The PDK used here is ASAP7 with modified .lib files: the timing, capacitance and power values were changed, while the .lef, .gds and wire RC files are unchanged. All results below are for the modified .lib, and differ from what the original PDK gives.

## config.mk

```make
export PLATFORM = asap7
export DESIGN_NAME = bcd_updn_ctr
export DESIGN_NICKNAME = d
export VERILOG_FILES = /design/src/rtl/bcd_updn_ctr.sv
export SDC_FILE = /design/constraint.sdc
export NUM_CORES = 1
export LEC_CHECK = 0
export BC_NLDM_LIB_FILES = /design/modified/asap7sc7p5t_AO_RVT_FF_nldm_211120.lib /design/modified/asap7sc7p5t_INVBUF_RVT_FF_nldm_220122.lib /design/modified/asap7sc7p5t_OA_RVT_FF_nldm_211120.lib /design/modified/asap7sc7p5t_SIMPLE_RVT_FF_nldm_211120.lib /design/modified/asap7sc7p5t_SEQ_RVT_FF_nldm_220123.lib
export BUFFER_PORTS_ARGS = -buffer_cell BUFx2_ASAP7_75t_R
export CAP_MARGIN = 25
export CORE_MARGIN = 1
export CORE_UTILIZATION = 45
export CORNER = BC
export CTS_CLUSTER_SIZE = 10
export DETAILED_ROUTE_END_ITERATION = 8
export PLACE_DENSITY = 0.69
export SETUP_SLACK_MARGIN = 10.0
export SYNTH_ARGS = -nofsm -noshare
export SYNTH_HDL_FRONTEND = slang
export SYNTH_SLANG_ARGS = --single-unit
```

## constraint.sdc

```tcl
# times in ps, capacitances in fF
create_clock -name clk -period 170 [get_ports clk]
set_input_delay 34 -clock clk [delete_from_list [all_inputs] [get_ports clk]]
set_output_delay 34 -clock clk [all_outputs]
set_load 5 [all_outputs]
```

## src/rtl/bcd_updn_ctr.sv

```systemverilog
// Multi-decade BCD up/down counter with clear, validated parallel load,
// wrap-or-saturate terminal handling, terminal-count and overflow flags.
module bcd_updn_ctr #(
    parameter int unsigned DIGITS = 4,
    parameter bit          WRAP   = 1'b1
) (
    input  logic                  clk,
    input  logic                  rst,
    input  logic                  en,
    input  logic                  ud,
    input  logic                  clr,
    input  logic                  load,
    input  logic [4*DIGITS-1:0]   d,
    output logic [4*DIGITS-1:0]   q,
    output logic                  tc,
    output logic                  ovf,
    output logic                  load_err
);

    logic [4*DIGITS-1:0] q_nxt;
    logic                all9;
    logic                all0;
    logic                d_ok;

    // up_c/dn_c carry "all lower digits are 9/0" along the chain, so every
    // digit's step is decided in one cycle without rippling through registers.
    always_comb begin
        logic       up_c;
        logic       dn_c;
        logic [3:0] dig;
        q_nxt = '0;
        d_ok  = 1'b1;
        up_c  = 1'b1;
        dn_c  = 1'b1;
        dig   = '0;
        for (int unsigned i = 0; i < DIGITS; i++) begin
            dig = q[4*i +: 4];
            if (ud)
                q_nxt[4*i +: 4] = up_c ? ((dig == 4'd9) ? 4'd0 : dig + 4'd1) : dig;
            else
                q_nxt[4*i +: 4] = dn_c ? ((dig == 4'd0) ? 4'd9 : dig - 4'd1) : dig;
            up_c = up_c & (dig == 4'd9);
            dn_c = dn_c & (dig == 4'd0);
            if (d[4*i +: 4] > 4'd9)
                d_ok = 1'b0;
        end
        all9 = up_c;
        all0 = dn_c;
    end

    assign tc = en & ((ud & all9) | (~ud & all0));

    always_ff @(posedge clk or negedge rst) begin
        if (!rst) begin
            q        <= '0;
            ovf      <= 1'b0;
            load_err <= 1'b0;
        end else if (clr) begin
            q        <= '0;
            ovf      <= 1'b0;
            load_err <= 1'b0;
        end else if (load) begin
            if (d_ok)
                q <= d;
            load_err <= ~d_ok;
            ovf      <= 1'b0;
        end else if (en) begin
            // At the terminal count the natural next value is already the
            // wrapped one; saturation simply suppresses the update.
            if (!tc || WRAP)
                q <= q_nxt;
            ovf      <= tc;
            load_err <= 1'b0;
        end else begin
            ovf      <= 1'b0;
            load_err <= 1'b0;
        end
    end

endmodule

```

## asap7_excerpts/config.mk

```make
# From asap7/config.mk (excerpt)
# The design's config.mk overrides what is set with ?=.
export DONT_USE_CELLS          = *x1p*_ASAP7* *xp*_ASAP7*
export DONT_USE_CELLS          += SDF* ICG*
export IO_PLACER_H             ?= M4
export IO_PLACER_V             ?= M5
export PLACE_DENSITY ?= 0.60
export MIN_ROUTING_LAYER       ?= M2
export MIN_CLK_ROUTING_LAYER   ?= M4
export MAX_ROUTING_LAYER       ?= M7
```

## asap7_excerpts/tech.lef

```lef
# From asap7/lef/asap7_tech_1x_201209.lef (excerpt)
LAYER M1
  TYPE ROUTING ;
  DIRECTION VERTICAL ;
  PITCH 0.036 ;
  WIDTH 0.018 ;
END M1
LAYER M2
  TYPE ROUTING ;
  DIRECTION HORIZONTAL ;
  WIDTH 0.018 ;
  PITCH 0.045 0.036 ;
END M2
LAYER M3
  TYPE ROUTING ;
  DIRECTION VERTICAL ;
  PITCH 0.036 ;
  WIDTH 0.018 ;
END M3
LAYER M4
  TYPE ROUTING ;
  DIRECTION HORIZONTAL ;
  PITCH 0.048 ;
  WIDTH 0.024 ;
END M4
LAYER M5
  TYPE ROUTING ;
  DIRECTION VERTICAL ;
  PITCH 0.048 ;
  WIDTH 0.024 ;
END M5
LAYER M6
  TYPE ROUTING ;
  DIRECTION HORIZONTAL ;
  PITCH 0.064 ;
  WIDTH 0.032 ;
END M6
LAYER M7
  TYPE ROUTING ;
  DIRECTION VERTICAL ;
  PITCH 0.064 ;
  WIDTH 0.032 ;
  TYPE ROUTING ;
  DIRECTION VERTICAL ;
END M7
# From asap7/lef/asap7sc7p5t_28_R_1x_220121a.lef (excerpt)
SITE asap7sc7p5t
  CLASS CORE ;
  SIZE 0.054 BY 0.270 ;
END asap7sc7p5t
```

## asap7_excerpts/setRC.tcl

```tcl
# From asap7/setRC.tcl (excerpt)
# kohm/um and fF/um, for estimates until the routed wires are extracted.
set_layer_rc -layer M2 -resistance 4.62311E-02 -capacitance 1.84542E-01
set_layer_rc -layer M3 -resistance 3.63251E-02 -capacitance 1.53955E-01
set_layer_rc -layer M4 -resistance 2.03083E-02 -capacitance 1.89434E-01
set_layer_rc -layer M5 -resistance 1.93005E-02 -capacitance 1.71593E-01
set_layer_rc -layer M6 -resistance 1.18619E-02 -capacitance 1.76146E-01
set_layer_rc -layer M7 -resistance 1.25311E-02 -capacitance 1.47030E-01
set_wire_rc -signal -resistance 3.23151E-02 -capacitance 1.73323E-01
set_wire_rc -clock -resistance 5.13971E-02 -capacitance 1.44549E-01
```

## asap7_excerpts/modified/cells.lib

```liberty
/* modified .lib (not the original values) */
/* Excerpt of the modified library that the flow read. It holds, for a selection of cell families,
   the type with the most instances after synthesis of the first run. Some cells of the worst setup
   path after synthesis of the first run are included. Some of that path's arcs have their delay
   table, with only the index points near the path's slews and loads. Further tables are examples,
   with their first few index points only. All files have the units and conditions of the first.
   Everything else is left out. */
/* /design/modified/asap7sc7p5t_AO_RVT_FF_nldm_211120.lib (modified) */
library (asap7sc7p5t_AO_RVT_FF_nldm_211120) {
  delay_model : table_lookup;
  capacitive_load_unit (1,ff);
  leakage_power_unit : "1pW";
  time_unit : "1ps";
  voltage_unit : "1V";
  input_threshold_pct_fall : 50;
  input_threshold_pct_rise : 50;
  nom_voltage : 0.77;
  output_threshold_pct_fall : 50;
  output_threshold_pct_rise : 50;
  slew_lower_threshold_pct_fall : 10;
  slew_lower_threshold_pct_rise : 10;
  slew_upper_threshold_pct_fall : 90;
  slew_upper_threshold_pct_rise : 90;
  lu_table_template (delay_template_7x7_x1) {
    variable_1 : input_net_transition;
    variable_2 : total_output_net_capacitance;
  }
  cell (AO21x1_ASAP7_75t_R) {
    area : 0.08748;
    leakage_power () {
      value : 62.3315;
    }
    pin (Y) {
      direction : output;
      function : "(A1 * A2) + (B)";
      max_capacitance : 46.08;
      timing () {
        related_pin : "A1";
        timing_sense : positive_unate;
        timing_type : combinational;
        cell_rise (delay_template_7x7_x1) {
          index_1 ("5, 10, 20");
          index_2 ("0.72, 1.44");
          values ( \
            "9.22912, 10.9317", \
            "9.88627, 11.5916", \
            "10.9743, 12.7109" \
          );
        }
      }
    }
    pin (A1) {
      direction : input;
      capacitance : 0.688209;
      rise_capacitance : 0.688209;
      fall_capacitance : 0.678873;
    }
    pin (A2) {
      direction : input;
      capacitance : 0.703932;
      rise_capacitance : 0.703932;
      fall_capacitance : 0.703741;
    }
    pin (B) {
      direction : input;
      capacitance : 0.704254;
      rise_capacitance : 0.695768;
      fall_capacitance : 0.704254;
    }
  }
}
/* /design/modified/asap7sc7p5t_INVBUF_RVT_FF_nldm_220122.lib (modified) */
library (asap7sc7p5t_INVBUF_RVT_FF_nldm_211120) {
  lu_table_template (delay_template_7x7_x1) {
    variable_1 : input_net_transition;
    variable_2 : total_output_net_capacitance;
  }
  cell (BUFx2_ASAP7_75t_R) {
    area : 0.0729;
    leakage_power () {
      value : 62.6246;
    }
    pin (Y) {
      direction : output;
      function : "A";
      max_capacitance : 92.16;
      timing () {
        related_pin : "A";
        timing_sense : positive_unate;
        timing_type : combinational;
        cell_rise (delay_template_7x7_x1) {
          index_1 ("5, 10, 20");
          index_2 ("1.44, 2.88, 5.76");
          values ( \
            "6.67316, 7.87582, 10.0084", \
            "7.475, 8.67459, 10.8085", \
            "8.896, 10.0881, 12.2166" \
          );
        }
      }
    }
    pin (A) {
      direction : input;
      capacitance : 0.657828;
      rise_capacitance : 0.657828;
      fall_capacitance : 0.657445;
    }
  }
  cell (INVx1_ASAP7_75t_R) {
    area : 0.04374;
    leakage_power () {
      value : 45.0104;
    }
    pin (Y) {
      direction : output;
      function : "!A";
      max_capacitance : 46.08;
      timing () {
        related_pin : "A";
        timing_sense : negative_unate;
        timing_type : combinational;
        cell_rise (delay_template_7x7_x1) {
          index_1 ("20, 40");
          index_2 ("5.76, 11.52, 23.04");
          values ( \
            "14.9171, 24.3884, 43.3145", \
            "19.2834, 28.9048, 47.9066" \
          );
        }
      }
    }
    pin (A) {
      direction : input;
      capacitance : 0.69739;
      rise_capacitance : 0.697352;
      fall_capacitance : 0.69739;
    }
  }
}
/* /design/modified/asap7sc7p5t_OA_RVT_FF_nldm_211120.lib (modified) */
library (asap7sc7p5t_OA_RVT_FF_nldm_211120) {
  lu_table_template (delay_template_7x7_x1) {
    variable_1 : input_net_transition;
    variable_2 : total_output_net_capacitance;
  }
  power_lut_template (power_template_7x7_x1) {
    variable_1 : input_transition_time;
    variable_2 : total_output_net_capacitance;
  }
  cell (OA211x2_ASAP7_75t_R) {
    area : 0.11664;
    pin (Y) {
      direction : output;
      function : "(A1 * B * C) + (A2 * B * C)";
      max_capacitance : 92.16;
      timing () {
        related_pin : "A2";
        timing_sense : positive_unate;
        timing_type : combinational;
        cell_rise (delay_template_7x7_x1) {
          index_1 ("5, 10, 20");
          index_2 ("1.44, 2.88, 5.76, 11.52");
          values ( \
            "9.07733, 10.4718, 12.7602, 16.7432", \
            "9.65419, 11.0274, 13.3213, 17.3064", \
            "11.0137, 12.3776, 14.6554, 18.6457" \
          );
        }
      }
    }
    pin (A1) {
      direction : input;
      capacitance : 0.546578;
      rise_capacitance : 0.542005;
      fall_capacitance : 0.546578;
    }
    pin (A2) {
      direction : input;
      capacitance : 0.576123;
      rise_capacitance : 0.575768;
      fall_capacitance : 0.576123;
    }
    pin (B) {
      direction : input;
      capacitance : 0.441387;
      rise_capacitance : 0.441387;
      fall_capacitance : 0.434594;
    }
    pin (C) {
      direction : input;
      capacitance : 0.451734;
      rise_capacitance : 0.451734;
      fall_capacitance : 0.443533;
    }
  }
  cell (OA21x2_ASAP7_75t_R) {
    area : 0.10206;
    leakage_power () {
      value : 93.5305;
    }
    pin (Y) {
      direction : output;
      function : "(A1 * B) + (A2 * B)";
      max_capacitance : 92.16;
      internal_power () {
        related_pin : "B";
        when : "(!A1 * A2)";
        rise_power (power_template_7x7_x1) {
          index_1 ("5, 10");
          index_2 ("1.44, 2.88");
          values ( \
            "0.218889, 0.229019", \
            "0.212941, 0.222399" \
          );
        }
      }
    }
    pin (A1) {
      direction : input;
      capacitance : 0.624541;
      rise_capacitance : 0.616221;
      fall_capacitance : 0.624541;
    }
    pin (A2) {
      direction : input;
      capacitance : 0.654975;
      rise_capacitance : 0.654975;
      fall_capacitance : 0.654905;
    }
    pin (B) {
      direction : input;
      capacitance : 0.642684;
      rise_capacitance : 0.642684;
      fall_capacitance : 0.635545;
    }
  }
}
/* /design/modified/asap7sc7p5t_SIMPLE_RVT_FF_nldm_211120.lib (modified) */
library (asap7sc7p5t_SIMPLE_RVT_FF_nldm_250407) {
  lu_table_template (delay_template_7x7) {
    variable_1 : input_net_transition;
    variable_2 : total_output_net_capacitance;
  }
  power_lut_template (power_template_7x7) {
    variable_1 : input_transition_time;
    variable_2 : total_output_net_capacitance;
  }
  cell (AND4x1_ASAP7_75t_R) {
    area : 0.10206;
    cell_leakage_power : 77.2782;
    leakage_power () {
      value : 77.2782;
    }
    pin (Y) {
      direction : output;
      function : "(A * B * C * D)";
      max_capacitance : 46.08;
    }
    pin (A) {
      direction : input;
      capacitance : 0.677318;
      rise_capacitance : 0.67608;
      fall_capacitance : 0.677318;
    }
    pin (B) {
      direction : input;
      capacitance : 0.632275;
      rise_capacitance : 0.632275;
      fall_capacitance : 0.621415;
    }
    pin (C) {
      direction : input;
      capacitance : 0.630474;
      rise_capacitance : 0.630474;
      fall_capacitance : 0.618651;
    }
    pin (D) {
      direction : input;
      capacitance : 0.648958;
      rise_capacitance : 0.648958;
      fall_capacitance : 0.636383;
    }
  }
  cell (AND5x1_ASAP7_75t_R) {
    area : 0.11664;
    pin (Y) {
      direction : output;
      function : "(A * B * C * D * E)";
      max_capacitance : 368.64;
      timing () {
        related_pin : "D";
        timing_sense : positive_unate;
        timing_type : combinational;
        cell_rise (delay_template_7x7) {
          index_1 ("20, 40");
          index_2 ("5.76, 11.52");
          values ( \
            "27.9042, 37.7701", \
            "29.2181, 39.1175" \
          );
        }
      }
      timing () {
        related_pin : "E";
        timing_sense : positive_unate;
        timing_type : combinational;
        cell_rise (delay_template_7x7) {
          index_1 ("5, 10, 20");
          index_2 ("5.76, 11.52, 23.04");
          values ( \
            "26.8198, 36.686, 55.5792", \
            "27.2163, 37.0815, 55.9792", \
            "27.8438, 37.7085, 56.6094" \
          );
        }
      }
    }
    pin (A) {
      direction : input;
      capacitance : 0.582754;
      rise_capacitance : 0.580831;
      fall_capacitance : 0.582754;
    }
    pin (B) {
      direction : input;
      capacitance : 0.53667;
      rise_capacitance : 0.53667;
      fall_capacitance : 0.526235;
    }
    pin (C) {
      direction : input;
      capacitance : 0.535215;
      rise_capacitance : 0.535215;
      fall_capacitance : 0.52385;
    }
    pin (D) {
      direction : input;
      capacitance : 0.534883;
      rise_capacitance : 0.534883;
      fall_capacitance : 0.522895;
    }
    pin (E) {
      direction : input;
      capacitance : 0.577217;
      rise_capacitance : 0.577217;
      fall_capacitance : 0.564334;
    }
  }
  cell (NAND2x1_ASAP7_75t_R) {
    area : 0.08748;
    cell_leakage_power : 73.0228;
    leakage_power () {
      value : 73.0228;
    }
    pin (Y) {
      direction : output;
      function : "(!A) + (!B)";
      max_capacitance : 46.08;
      timing () {
        related_pin : "A";
        timing_sense : negative_unate;
        timing_type : combinational;
        cell_rise (delay_template_7x7) {
          index_1 ("5, 10, 20");
          index_2 ("0.72, 1.44");
          values ( \
            "5.66111, 7.12276", \
            "6.85761, 8.32799", \
            "8.97484, 10.7244" \
          );
        }
      }
      internal_power () {
        related_pin : "B";
        rise_power (power_template_7x7) {
          index_1 ("5, 10, 20");
          index_2 ("0.72, 1.44");
          values ( \
            "0.463596, 0.50686", \
            "0.422827, 0.460363", \
            "0.408414, 0.430869" \
          );
        }
      }
    }
    pin (A) {
      direction : input;
      capacitance : 0.863184;
      rise_capacitance : 0.863184;
      fall_capacitance : 0.836248;
    }
    pin (B) {
      direction : input;
      capacitance : 0.86444;
      rise_capacitance : 0.863152;
      fall_capacitance : 0.86444;
    }
  }
  cell (NOR2x1_ASAP7_75t_R) {
    area : 0.08748;
    cell_leakage_power : 53.6713;
    leakage_power () {
      value : 53.6713;
    }
    pin (Y) {
      direction : output;
      function : "(!A * !B)";
      max_capacitance : 46.08;
      timing () {
        related_pin : "A";
        timing_sense : negative_unate;
        timing_type : combinational;
        cell_rise (delay_template_7x7) {
          index_1 ("5, 10");
          index_2 ("0.72, 1.44");
          values ( \
            "5.49154, 7.02048", \
            "6.47794, 8.05568" \
          );
        }
      }
    }
    pin (A) {
      direction : input;
      capacitance : 1.07855;
      rise_capacitance : 1.04222;
      fall_capacitance : 1.07855;
    }
    pin (B) {
      direction : input;
      capacitance : 1.09315;
      rise_capacitance : 1.09315;
      fall_capacitance : 1.09121;
    }
  }
  cell (OR4x1_ASAP7_75t_R) {
    area : 0.10206;
    cell_leakage_power : 73.7533;
    leakage_power () {
      value : 73.7533;
    }
    pin (Y) {
      direction : output;
      function : "(A) + (B) + (C) + (D)";
      max_capacitance : 46.08;
      timing () {
        related_pin : "A";
        timing_sense : positive_unate;
        timing_type : combinational;
        cell_rise (delay_template_7x7) {
          index_1 ("5, 10, 20");
          index_2 ("0.72, 1.44, 2.88");
          values ( \
            "7.14906, 8.62515, 11.3934", \
            "8.17054, 9.6484, 12.4248", \
            "9.57861, 11.0859, 13.886" \
          );
        }
      }
    }
    pin (A) {
      direction : input;
      capacitance : 0.689777;
      rise_capacitance : 0.689777;
      fall_capacitance : 0.688149;
    }
    pin (B) {
      direction : input;
      capacitance : 0.644327;
      rise_capacitance : 0.632251;
      fall_capacitance : 0.644327;
    }
    pin (C) {
      direction : input;
      capacitance : 0.642951;
      rise_capacitance : 0.629649;
      fall_capacitance : 0.642951;
    }
    pin (D) {
      direction : input;
      capacitance : 0.661965;
      rise_capacitance : 0.647504;
      fall_capacitance : 0.661965;
    }
  }
  cell (TIEHIx1_ASAP7_75t_R) {
    area : 0.04374;
    cell_leakage_power : 0.588095;
    leakage_power () {
      value : 0.588095;
    }
    pin (H) {
      direction : output;
      function : "1";
    }
  }
  cell (XOR2x2_ASAP7_75t_R) {
    area : 0.16038;
    cell_leakage_power : 126.176;
    leakage_power () {
      value : 126.176;
    }
    pin (Y) {
      direction : output;
      function : "(A * !B) + (!A * B)";
      max_capacitance : 92.16;
      timing () {
        related_pin : "A";
        timing_sense : non_unate;
        timing_type : combinational;
        cell_rise (delay_template_7x7) {
          index_1 ("5, 10");
          index_2 ("1.44, 2.88, 5.76");
          values ( \
            "19.9503, 22.183, 25.9839", \
            "21.2175, 23.4539, 27.254" \
          );
        }
      }
    }
    pin (A) {
      direction : input;
      capacitance : 1.06553;
      rise_capacitance : 0.983029;
      fall_capacitance : 1.06553;
    }
    pin (B) {
      direction : input;
      capacitance : 1.15746;
      rise_capacitance : 1.15746;
      fall_capacitance : 1.15046;
    }
  }
}
/* /design/modified/asap7sc7p5t_SEQ_RVT_FF_nldm_220123.lib (modified) */
library (asap7sc7p5t_SEQ_RVT_FF_nldm_220123) {
  lu_table_template (delay_template_7x7) {
    variable_1 : input_net_transition;
    variable_2 : total_output_net_capacitance;
  }
  power_lut_template (passive_power_template_7x1) {
    variable_1 : input_transition_time;
  }
  cell (DFFASRHQNx1_ASAP7_75t_R) {
    area : 0.37908;
    leakage_power () {
      value : 137.283;
    }
    pin (QN) {
      direction : output;
      function : "IQN";
      max_capacitance : 46.08;
      timing () {
        related_pin : "CLK";
        timing_sense : non_unate;
        timing_type : rising_edge;
        cell_fall (delay_template_7x7) {
          index_1 ("5, 10");
          index_2 ("2.88, 5.76");
          values ( \
            "38.3404, 46.2397", \
            "39.6015, 47.4984" \
          );
        }
      }
    }
    pin (CLK) {
      direction : input;
      capacitance : 0.412585;
      rise_capacitance : 0.412585;
      fall_capacitance : 0.412426;
      internal_power () {
        when : "(!D * !RESETN * !SETN * !QN)";
        rise_power (passive_power_template_7x1) {
          index_1 ("5, 10");
          values ( \
            "0.42816, 0.421965" \
          );
        }
      }
    }
    pin (D) {
      direction : input;
      capacitance : 0.511212;
      rise_capacitance : 0.511212;
      fall_capacitance : 0.508819;
    }
    pin (RESETN) {
      direction : input;
      capacitance : 0.658385;
      rise_capacitance : 0.658385;
      fall_capacitance : 0.656248;
    }
    pin (SETN) {
      direction : input;
      capacitance : 0.954857;
      rise_capacitance : 0.95293;
      fall_capacitance : 0.954857;
    }
    ff (IQN,IQNN) {
      clear : "!SETN";
      clocked_on : "CLK";
      next_state : "!D";
      preset : "!RESETN";
    }
  }
}
```

The following results are with the modified .lib, not the original.
Cells and area after synthesis of the first run, for the excerpt's cell types
- cells by type (cell ; count ; area (sq um)):
    INVx1 ; 22 ; 0.962
    DFFASRHQNx1 ; 18 ; 6.823
    OA21x2 ; 18 ; 1.837
    BUFx2 ; 18 ; 1.312
    NAND2x1 ; 17 ; 1.487
    AO21x1 ; 15 ; 1.312
    OA211x2 ; 11 ; 1.283
    AND4x1 ; 10 ; 1.021
    NOR2x1 ; 10 ; 0.875
    OR4x1 ; 6 ; 0.612
    AND5x1 ; 5 ; 0.583
    XOR2x2 ; 2 ; 0.321
    TIEHIx1 ; 1 ; 0.044
    other types (22) ; 69 ; 7.932
    total ; 222 ; 26.404

Slew, load and delay along the worst setup path after synthesis of the first run
No wires, ideal clock.
- path kind: register -> output
- clock arrival at the launching flip-flop: 0.0 ps
- arcs (cell ; timing arc ; edges ; input transition (ps) ; load capacitance (fF) ; cell delay (ps)):
    DFFASRHQNx1 ; CLK -> QN ; rise -> fall ; 0.0 ; 4.67 ; 42.0
    INVx1 ; A -> Y ; fall -> rise ; 29.0 ; 7.96 ; 20.5
    AND5x1 ; D -> Y ; rise -> rise ; 32.3 ; 1.44 ; 21.3
    AND5x1 ; E -> Y ; rise -> rise ; 10.3 ; 0.58 ; 18.4
    OA211x2 ; A2 -> Y ; rise -> rise ; 7.3 ; 5.58 ; 12.9
- arrival time: 115.0 ps
- data required time: 136.0 ps
- setup slack: 21.0 ps

The following results are with the modified .lib, not the original.
==> flow_summary_export.csv, run 1 <==
group,metric,value,unit
route,viasPerCell,7.02,
critical_path,rrSetupSlack,29,ps
power,ir_drop,4.05,mV
critical_path,reg2reg_from,"q[5]$_DFFE_PN0P_",
sta,drv_slew,0,
layout,area_growth,22.5,%
place,place_area,31.5,sq um
critical_path,r2r-end,"q[14]$_DFFE_PN0P_",
sta,relSlewSlack,84.9,%
power,power,774,uW
synth,ys_warn_count,1,
sta,period_minus_slack,162,ps
critical_path,cp_slowest_cell,"DFFASRHQNx1",
sta,worst_pin_slew,48.4,ps
critical_path,start_kind,"register",
grt,grt_pass1_wl,1030,um
critical_path,worst-setup-path-type,"register to output pin",
critical_path,critPathTopFamily,"simple AND/OR/NAND/NOR gates",
clocking,clock_latency,17,ps
sta,hold_viol_final,0,
sta,rsz0062_at_grt,"yes",
clocking,cts_made_buffers,3,
critical_path,worstPathRequired,136,ps
route,final_antenna_net_count,0,
synth,syn_area,26.4,sq um
synth,ys_seq_area_share,25.8,%
clocking,ctsHoldBuffers,0,
route,avgRoutedWirePerCell,1.87,um
place,portBuffers,40,
layout,n_antenna_cell,0,
route,num_vias,2381,
floorplan,coreArea,57.6,sq um
place,hpwlAfterDp,482,um
clocking,cts_root_buf,"BUFx2",
sta,max_freq,6.19,GHz
route,drtIter0Drc,61,
route,drc,0,
run_status,outcome,"complete, no violations",
clocking,path_clk_slew,13,ps
sta,setup_viol,0,
worst_hold_path,min_path_type,"input port to asynchronous set/reset pin",
sta,fin_crit_sh,95.0,%
layout,fin_nets,306,
sta,finClkSkew,2.00,ps
synth,ys_types,35,
power,power_density,23900,nW/um^2
synth,async_flop_share,100,%
clocking,cts.sinks,18,
grt,grt_overflow,0,
critical_path,max_stage_delay,36,ps
sta,fin_ws,8.47,ps
power,leakage,14.8,nW
layout,fin_area,32.3,sq um
synth,synth_cells,222,
clocking,cts_tree,"done",
critical_path,reg2regPathDepth,8,
floorplan,std_cell_rows,28,
critical_path,worstPathArrival,128,ps
floorplan,io_pins,41,
layout,drive_above_1_share,42.4,%
synth,ys_dominant_reg_cell,"DFFASRHQNx1",
critical_path,cp_num_buf_inv,1,
place,gp_congestion,0.544,
synth,ys_ff_latch,18,
grt,grt_usage,8.87,%
route,drtPass1Iterations,4,
floorplan,dieArea,93.3,sq um
layout,final_cell_mix,"42 x BUFx2, 23 x BUFx3, 20 x INVx1",
flow_run,maxCapViolCount,0,
floorplan,start_util,45.9,%
grt,grt_start_max_net_pins,19,
layout,layout_commonest_cell,"BUFx2",
place,pre_cts_ws,19.7,ps
critical_path,end_kind,"output pin",
sta,fin_hold_ws,12.4,ps
route,routed_wl,633,um
sta,finalSetupTns,0,ps
clocking,clockBufferDepth,2,
clocking,htree_levels,1,
floorplan,die_x,9.66,um
synth,avgSynthCellArea,0.119,sq um
grt,grt_pass1_vias,2197,
critical_path,worstPathCellList,"AND2x2 > AND3x1 > AND5x1 > AND4x1 > OA211x2 > BUFx6f",
critical_path,cp_max_fo,3,
floorplan,die_h,9.66,um
[flip-flops by register name, indices dropped and copies added, names as in the netlist]
name and flops:
q 16, ovf 1, load_err 1
[cell usage after synthesis (7+ instances only)]
cell type | count | area [sq um]
OA211x2 | 11 | 1.28
AND4x1 | 10 | 1.02
AO21x1 | 15 | 1.31
OA21x2 | 18 | 1.84
BUFx2 | 18 | 1.31
INVx1 | 22 | 0.962
AND2x2 | 9 | 0.787
OAI21x1 | 9 | 1.05
AOI21x1 | 7 | 0.816
NAND2x1 | 17 | 1.49
NOR2x1 | 10 | 0.875
DFFASRHQNx1 | 18 | 6.82
[metrics by stage]
step,util [%],instances
after global placement,54.7,330
after detailed placement,54.7,330
after CTS,55.9,337
after floorplan,-,239
after global routing,56.2,339
final,56.2,339
[final cells by class]
cell class	instances	area, sq um
fillers	346	25.2
multi-input cells	157	16.7
flip-flops and latches	18	6.82
repair buffers	63	5.00
well taps	56	1.63
inverters	23	1.05
tie cells	18	0.787
clock buffers	4	0.335
[repair_timing]
action	in CTS	in global routing
setup buffers	3	2
hold endpoints to repair	0	0
setup endpoints to repair	1	1
resized for setup	5	0
pin swaps	5	0
[report_power, final]
group / switching, mW / total [mW] / internal, mW
clock: 0.0483 / 0.103 / 0.0552
combinational: 0.228 / 0.450 / 0.222
sequential: 0.0249 / 0.221 / 0.196
total: 0.302 / 0.774 / 0.473
[layer usage]
| metal | routed length (um) | vias up | GRT usage (%) |
|---|---|---|---|
| M1 | - | 909 | - |
| M2 | 227 | 1277 | 20.1 |
| M3 | 312 | 171 | 17.8 |
| M4 | 66 | 24 | 2.04 |
| M5 | 25 | 0 | 3.12 |
| M6 | 0 | 0 | 0 |
| M7 | 0 | - | 0 |
[kinds of logic after synthesis]
logic type | count (synthesis) | share of synthesized area, %
compound gates | 82 | 35.4
buf+inv | 46 | 10.7
simple gates | 72 | 26.1
other cells | 1 | 0.166
xor+xnor | 3 | 1.82
flops | 18 | 25.8
[how the worst max path moves through the flow]
stage                            startpoint  end  slack [ps]  cells after the start
final                      q[1]$_DFFE_PN0P_   tc           8                      6
after global routing      q[11]$_DFFE_PN0P_   tc           7                      6
after CTS                  q[1]$_DFFE_PN0P_   tc           9                      6
after detailed placement                 ud   tc          20                      7
after global placement                   ud   tc          21                      7
after floorplan           q[11]$_DFFE_PN0P_   tc          21                      4
No activity file was read; power rests on OpenSTA's default activity.
==> run 2: changes to the inputs <==
Settings changed: CORE_ASPECT_RATIO set to 1.25.
The following results are with the modified .lib, not the original.
==> flow_summary_export.csv, run 2 (synthesis results as in run 1) <==
group,metric,value,unit
clocking,cts_root_buf,"BUFx2",
clocking,clockBufferDepth,2,
place,hpwlAfterDp,480,um
layout,drive_above_1_share,42.6,%
clocking,ctsHoldBuffers,0,
critical_path,cp_max_fo,2,
sta,worst_pin_slew,46.4,ps
grt,grt_overflow,0,
sta,hold_viol_final,0,
place,gp_congestion,0.542,
layout,reg_top3,"q (16), load_err (1), ovf (1)",
layout,multi_input_area,16.7,sq um
clocking,cts.sinks,18,
clocking,htree_levels,1,
critical_path,cp_slowest_cell,"DFFASRHQNx1",
place,portBuffers,40,
layout,final_cell_mix,"42 x BUFx2, 24 x BUFx3, 20 x INVx1",
power,ir_drop,4.05,mV
sta,fin_crit_sh,94.5,%
power,power_density,23700,nW/um^2
layout,fin_nets,307,
route,final_antenna_net_count,0,
clocking,clock_latency,17,ps
layout,register_area,6.82,sq um
layout,layout_commonest_cell,"BUFx2",
route,drtPass1Iterations,3,
floorplan,die_h,10.6,um
route,drtIter0Drc,38,
grt,grt_usage,8.29,%
floorplan,dieArea,93.5,sq um
critical_path,worstPathCellList,"AND3x1 > AND3x1 > AND5x1 > AND4x1 > OA211x2 > BUFx6f",
worst_hold_path,min_path_type,"input port to asynchronous set/reset pin",
flow_run,maxCapViolCount,0,
layout,largest_register_ff_count,16,
critical_path,end_kind,"output pin",
floorplan,coreArea,56.9,sq um
clocking,cts_made_buffers,3,
sta,period_minus_slack,161,ps
sta,finalSetupTns,0,ps
run_status,outcome,"complete, no violations",
power,power,773,uW
layout,area_growth,23.5,%
floorplan,start_util,46.4,%
critical_path,cp_num_buf_inv,1,
sta,relSlewSlack,85.5,%
sta,drv_slew,0,
sta,finClkSkew,1.55,ps
floorplan,io_pins,41,
critical_path,start_kind,"register",
critical_path,worstPathRequired,136,ps
critical_path,max_stage_delay,35,ps
critical_path,critPathTopFamily,"simple AND/OR/NAND/NOR gates",
route,viasPerCell,6.77,
layout,nFillCells,346,
route,num_vias,2342,
floorplan,die_x,8.85,um
clocking,path_clk_slew,12,ps
critical_path,crit_path_frequent_cell,"AND3x1",
sta,rsz0062_at_grt,"yes",
critical_path,worst-setup-path-type,"register to output pin",
route,routed_wl,617,um
sta,max_freq,6.23,GHz
clocking,cts_tree,"done",
grt,grt_start_max_net_pins,19,
grt,grt_pass1_wl,988,um
floorplan,std_cell_rows,31,
sta,setup_viol,0,
layout,top_register,"q",
layout,n_antenna_cell,0,
grt,grt_pass1_vias,2191,
power,leakage,14.8,nW
route,drc,0,
critical_path,worstPathArrival,127,ps
route,avgRoutedWirePerCell,1.78,um
-- run 2: cell count changes in the layout (fill, tap and decap cells not counted), sizes merged --
cell / delta
BUF: +1
-- run 2: final cells by class --
cell class	instances	area share, %
Clock buffer	4	1.03
Inverter	23	3.22
Multi-Input combinational cell	157	51.3
Sequential cell	18	20.9
Tap cell	62	5.55
Tie cell	18	2.42
Timing Repair Buffer	64	15.6
-- run 2: worst paths after layout --
check / depth (start not counted) / slack [ps] / start / to
max in group asynchronous: 1 / 146 / rst / q[8]$_DFFE_PN0P_
min in group clk: 3 / 24 / d[7] / q[7]$_DFFE_PN0P_
setup / recovery: 6 / 9 / q[8]$_DFFE_PN0P_ / tc
hold / removal: 1 / 12 / rst / q[12]$_DFFE_PN0P_
setup reg to reg: 8 / 30 / q[4]$_DFFE_PN0P_ / q[14]$_DFFE_PN0P_
hold reg to reg: 3 / 40 / q[12]$_DFFE_PN0P_ / q[12]$_DFFE_PN0P_
-- run 2: routing by layer --
layer	vias to the layer above	routed length (um)	global-route usage (%)
M3	138	319	18.0
M2	1269	220	17.2
M7	-	0	0
M6	0	0	0
M5	0	24	2.72
M4	24	53	1.91
M1	911	-	-
-- run 2: timing repair --
item | in CTS | in global routing
resized for setup | 5 | 0
endpoints found under the setup margin | 1 | 1
pin swaps | 5 | 1
setup buffers | 4 | 1
-- run 2: metrics by stage --
stage          util [%]  hold slack, ps  instances  setup slack (ps)  area [sq um]
2_1_floorplan         -            20.1        239              21.0          27.1
3_3_place_gp       55.7            36.3        337              22.7          31.7
3_5_place_dp       55.7            36.4        337              21.6          31.7
4_1_cts            57.1            12.7        345              9.75          32.5
5_1_grt            57.2            13.0        346              6.47          32.6
6_report           57.2            12.4        346              9.40          32.6
-- run 2: where the power goes --
group	internal (mW)	total, mW	switching (mW)
Combinational	0.224	0.453	0.229
Clock	0.0552	0.102	0.0470
Sequential	0.196	0.218	0.0224
Total	0.475	0.773	0.298
==> run 3: changes to the inputs <==
Settings changed: CORE_MARGIN 1 to 0.75, MAX_ROUTING_LAYER set to M5.
The following results are with the modified .lib, not the original.
==> flow_summary_export.csv, run 3 (synthesis results as in run 1) <==
group,metric,value,unit
run_status,outcome,"complete, no violations",
grt,grt_overflow,0,
route,drc,0,
critical_path,worstPathCellList,"NOR3x1 > AND5x1 > AND5x1 > OA211x2 > BUFx6f",
sta,fin_ws,8.08,ps
clocking,cts.sinks,18,
floorplan,coreArea,56.9,sq um
grt,grt_usage,11.9,%
layout,fin_nets,303,
critical_path,crit_path_frequent_cell,"AND5x1",
clocking,cts_tree,"done",
power,power_density,23700,nW/um^2
clocking,cts_made_buffers,3,
critical_path,end_kind,"output pin",
flow_run,maxCapViolCount,0,
clocking,ctsHoldBuffers,0,
clocking,cts_root_buf,"BUFx2",
clocking,clockBufferDepth,2,
sta,finalSetupTns,0,ps
clocking,htree_levels,1,
floorplan,die_h,10.1,um
sta,rsz0062_at_grt,"yes",
critical_path,crit_start,"q[3]$_DFFE_PN0P_",
grt,grt_start_max_net_pins,19,
layout,n_antenna_cell,0,
worst_hold_path,min_path_type,"input port to asynchronous set/reset pin",
critical_path,cp-endpoint,"tc",
layout,largest_register_ff_count,16,
route,viasPerCell,6.93,
layout,area_growth,22.1,%
critical_path,cp_slowest_cell,"DFFASRHQNx1",
critical_path,max_stage_delay,42,ps
critical_path,cp_num_cells,5,
clocking,path_clk_slew,12,ps
critical_path,cp_max_fo,3,
layout,layout_commonest_cell,"BUFx2",
critical_path,critPathTopFamily,"simple AND/OR/NAND/NOR gates",
floorplan,start_util,46.4,%
grt,grt_pass1_vias,2160,
critical_path,cp_num_buf_inv,1,
sta,max_freq,6.18,GHz
sta,fin_crit_sh,95.2,%
route,routed_wl,604,um
sta,finClkSkew,1.23,ps
critical_path,reg2reg_from,"q[4]$_DFFE_PN0P_",
clocking,clock_latency,17,ps
layout,top_register,"q",
sta,period_minus_slack,162,ps
place,pre_cts_ws,23.9,ps
power,ir_drop,5.15,mV
floorplan,io_pins,41,
critical_path,start_kind,"register",
layout,nFillCells,358,
place,gp_congestion,0.570,
grt,grt_pass1_wl,976,um
layout,drive_above_1_share,41.8,%
critical_path,worst-setup-path-type,"register to output pin",
critical_path,reg2regPathDepth,8,
layout,fin_area,32.3,sq um
place,hpwlAfterDp,471,um
floorplan,dieArea,84.0,sq um
layout,reg_top3,"q (16), load_err (1), ovf (1)",
route,num_vias,2370,
sta,relSlewSlack,85.6,%
sta,setup_viol,0,
sta,hold_viol_final,0,
critical_path,worstPathRequired,136,ps
sta,drv_slew,0,
route,final_antenna_net_count,0,
floorplan,die_x,8.35,um
route,drtIter0Drc,35,
critical_path,r2r-end,"q[14]$_DFFE_PN0P_",
sta,worst_pin_slew,46.2,ps
route,avgRoutedWirePerCell,1.77,um
critical_path,rrSetupSlack,30,ps
layout,final_cell_mix,"42 x BUFx2, 20 x INVx1, 20 x BUFx3",
route,drtPass1Iterations,2,
place,portBuffers,40,
critical_path,worstPathArrival,128,ps
floorplan,std_cell_rows,31,
power,leakage,14.6,nW
place,place_area,31.7,sq um
-- run 3: worst min path at each step --
stage          slack [ps]  from            endpoint  cells after the start
2_1_floorplan          20   rst  load_err$_DFF_PN0_                      0
3_3_place_gp           36   rst   q[10]$_DFFE_PN0P_                      1
3_5_place_dp           36   rst    q[1]$_DFFE_PN0P_                      1
4_1_cts                13   rst   q[10]$_DFFE_PN0P_                      1
5_1_grt                12   rst   q[10]$_DFFE_PN0P_                      1
6_report               11   rst   q[10]$_DFFE_PN0P_                      1
-- run 3: metrics by stage --
stage	cells	power (mW)	hold WS [ps]	util (%)
after global routing	342	0.786	12.1	56.6
after CTS	342	0.763	12.9	56.6
after detailed placement	337	0.658	36.4	55.7
final	342	0.764	11.2	56.6
after global placement	337	0.657	36.5	55.7
after floorplan	239	0.572	20.1	-
-- run 3: report_power, final --
part	total (mW)	internal, mW	switching (mW)
Combinational	0.440	0.215	0.226
Clock	0.104	0.0552	0.0493
Sequential	0.219	0.196	0.0236
-- run 3: what timing repair did --
item | in CTS | in global routing
setup buffers | 1 | 0
gates resized for setup | 5 | 0
pin swaps | 6 | 1
setup endpoints to repair | 1 | 1
-- run 3: cell type report --
class                   instances  area (sq um)  area share (%)
clock buffers                   4         0.335            1.04
repair buffers                 60          4.74            14.7
well taps                      62          1.81            5.61
inverters                      23          1.05            3.25
tie cells                      18         0.787            2.44
multi-input cells             157          16.7            51.8
flip-flops and latches         18          6.82            21.2
-- run 3: per-layer routing --
| metal | GRT usage, % | routed length, um |
|---|---|---|
| M2 | 20.3 | 221 |
| M3 | 19.8 | 314 |
| M4 | 1.20 | 47 |
| M5 | 2.80 | 21 |
| M6 | - | 0 |
| M7 | - | 0 |
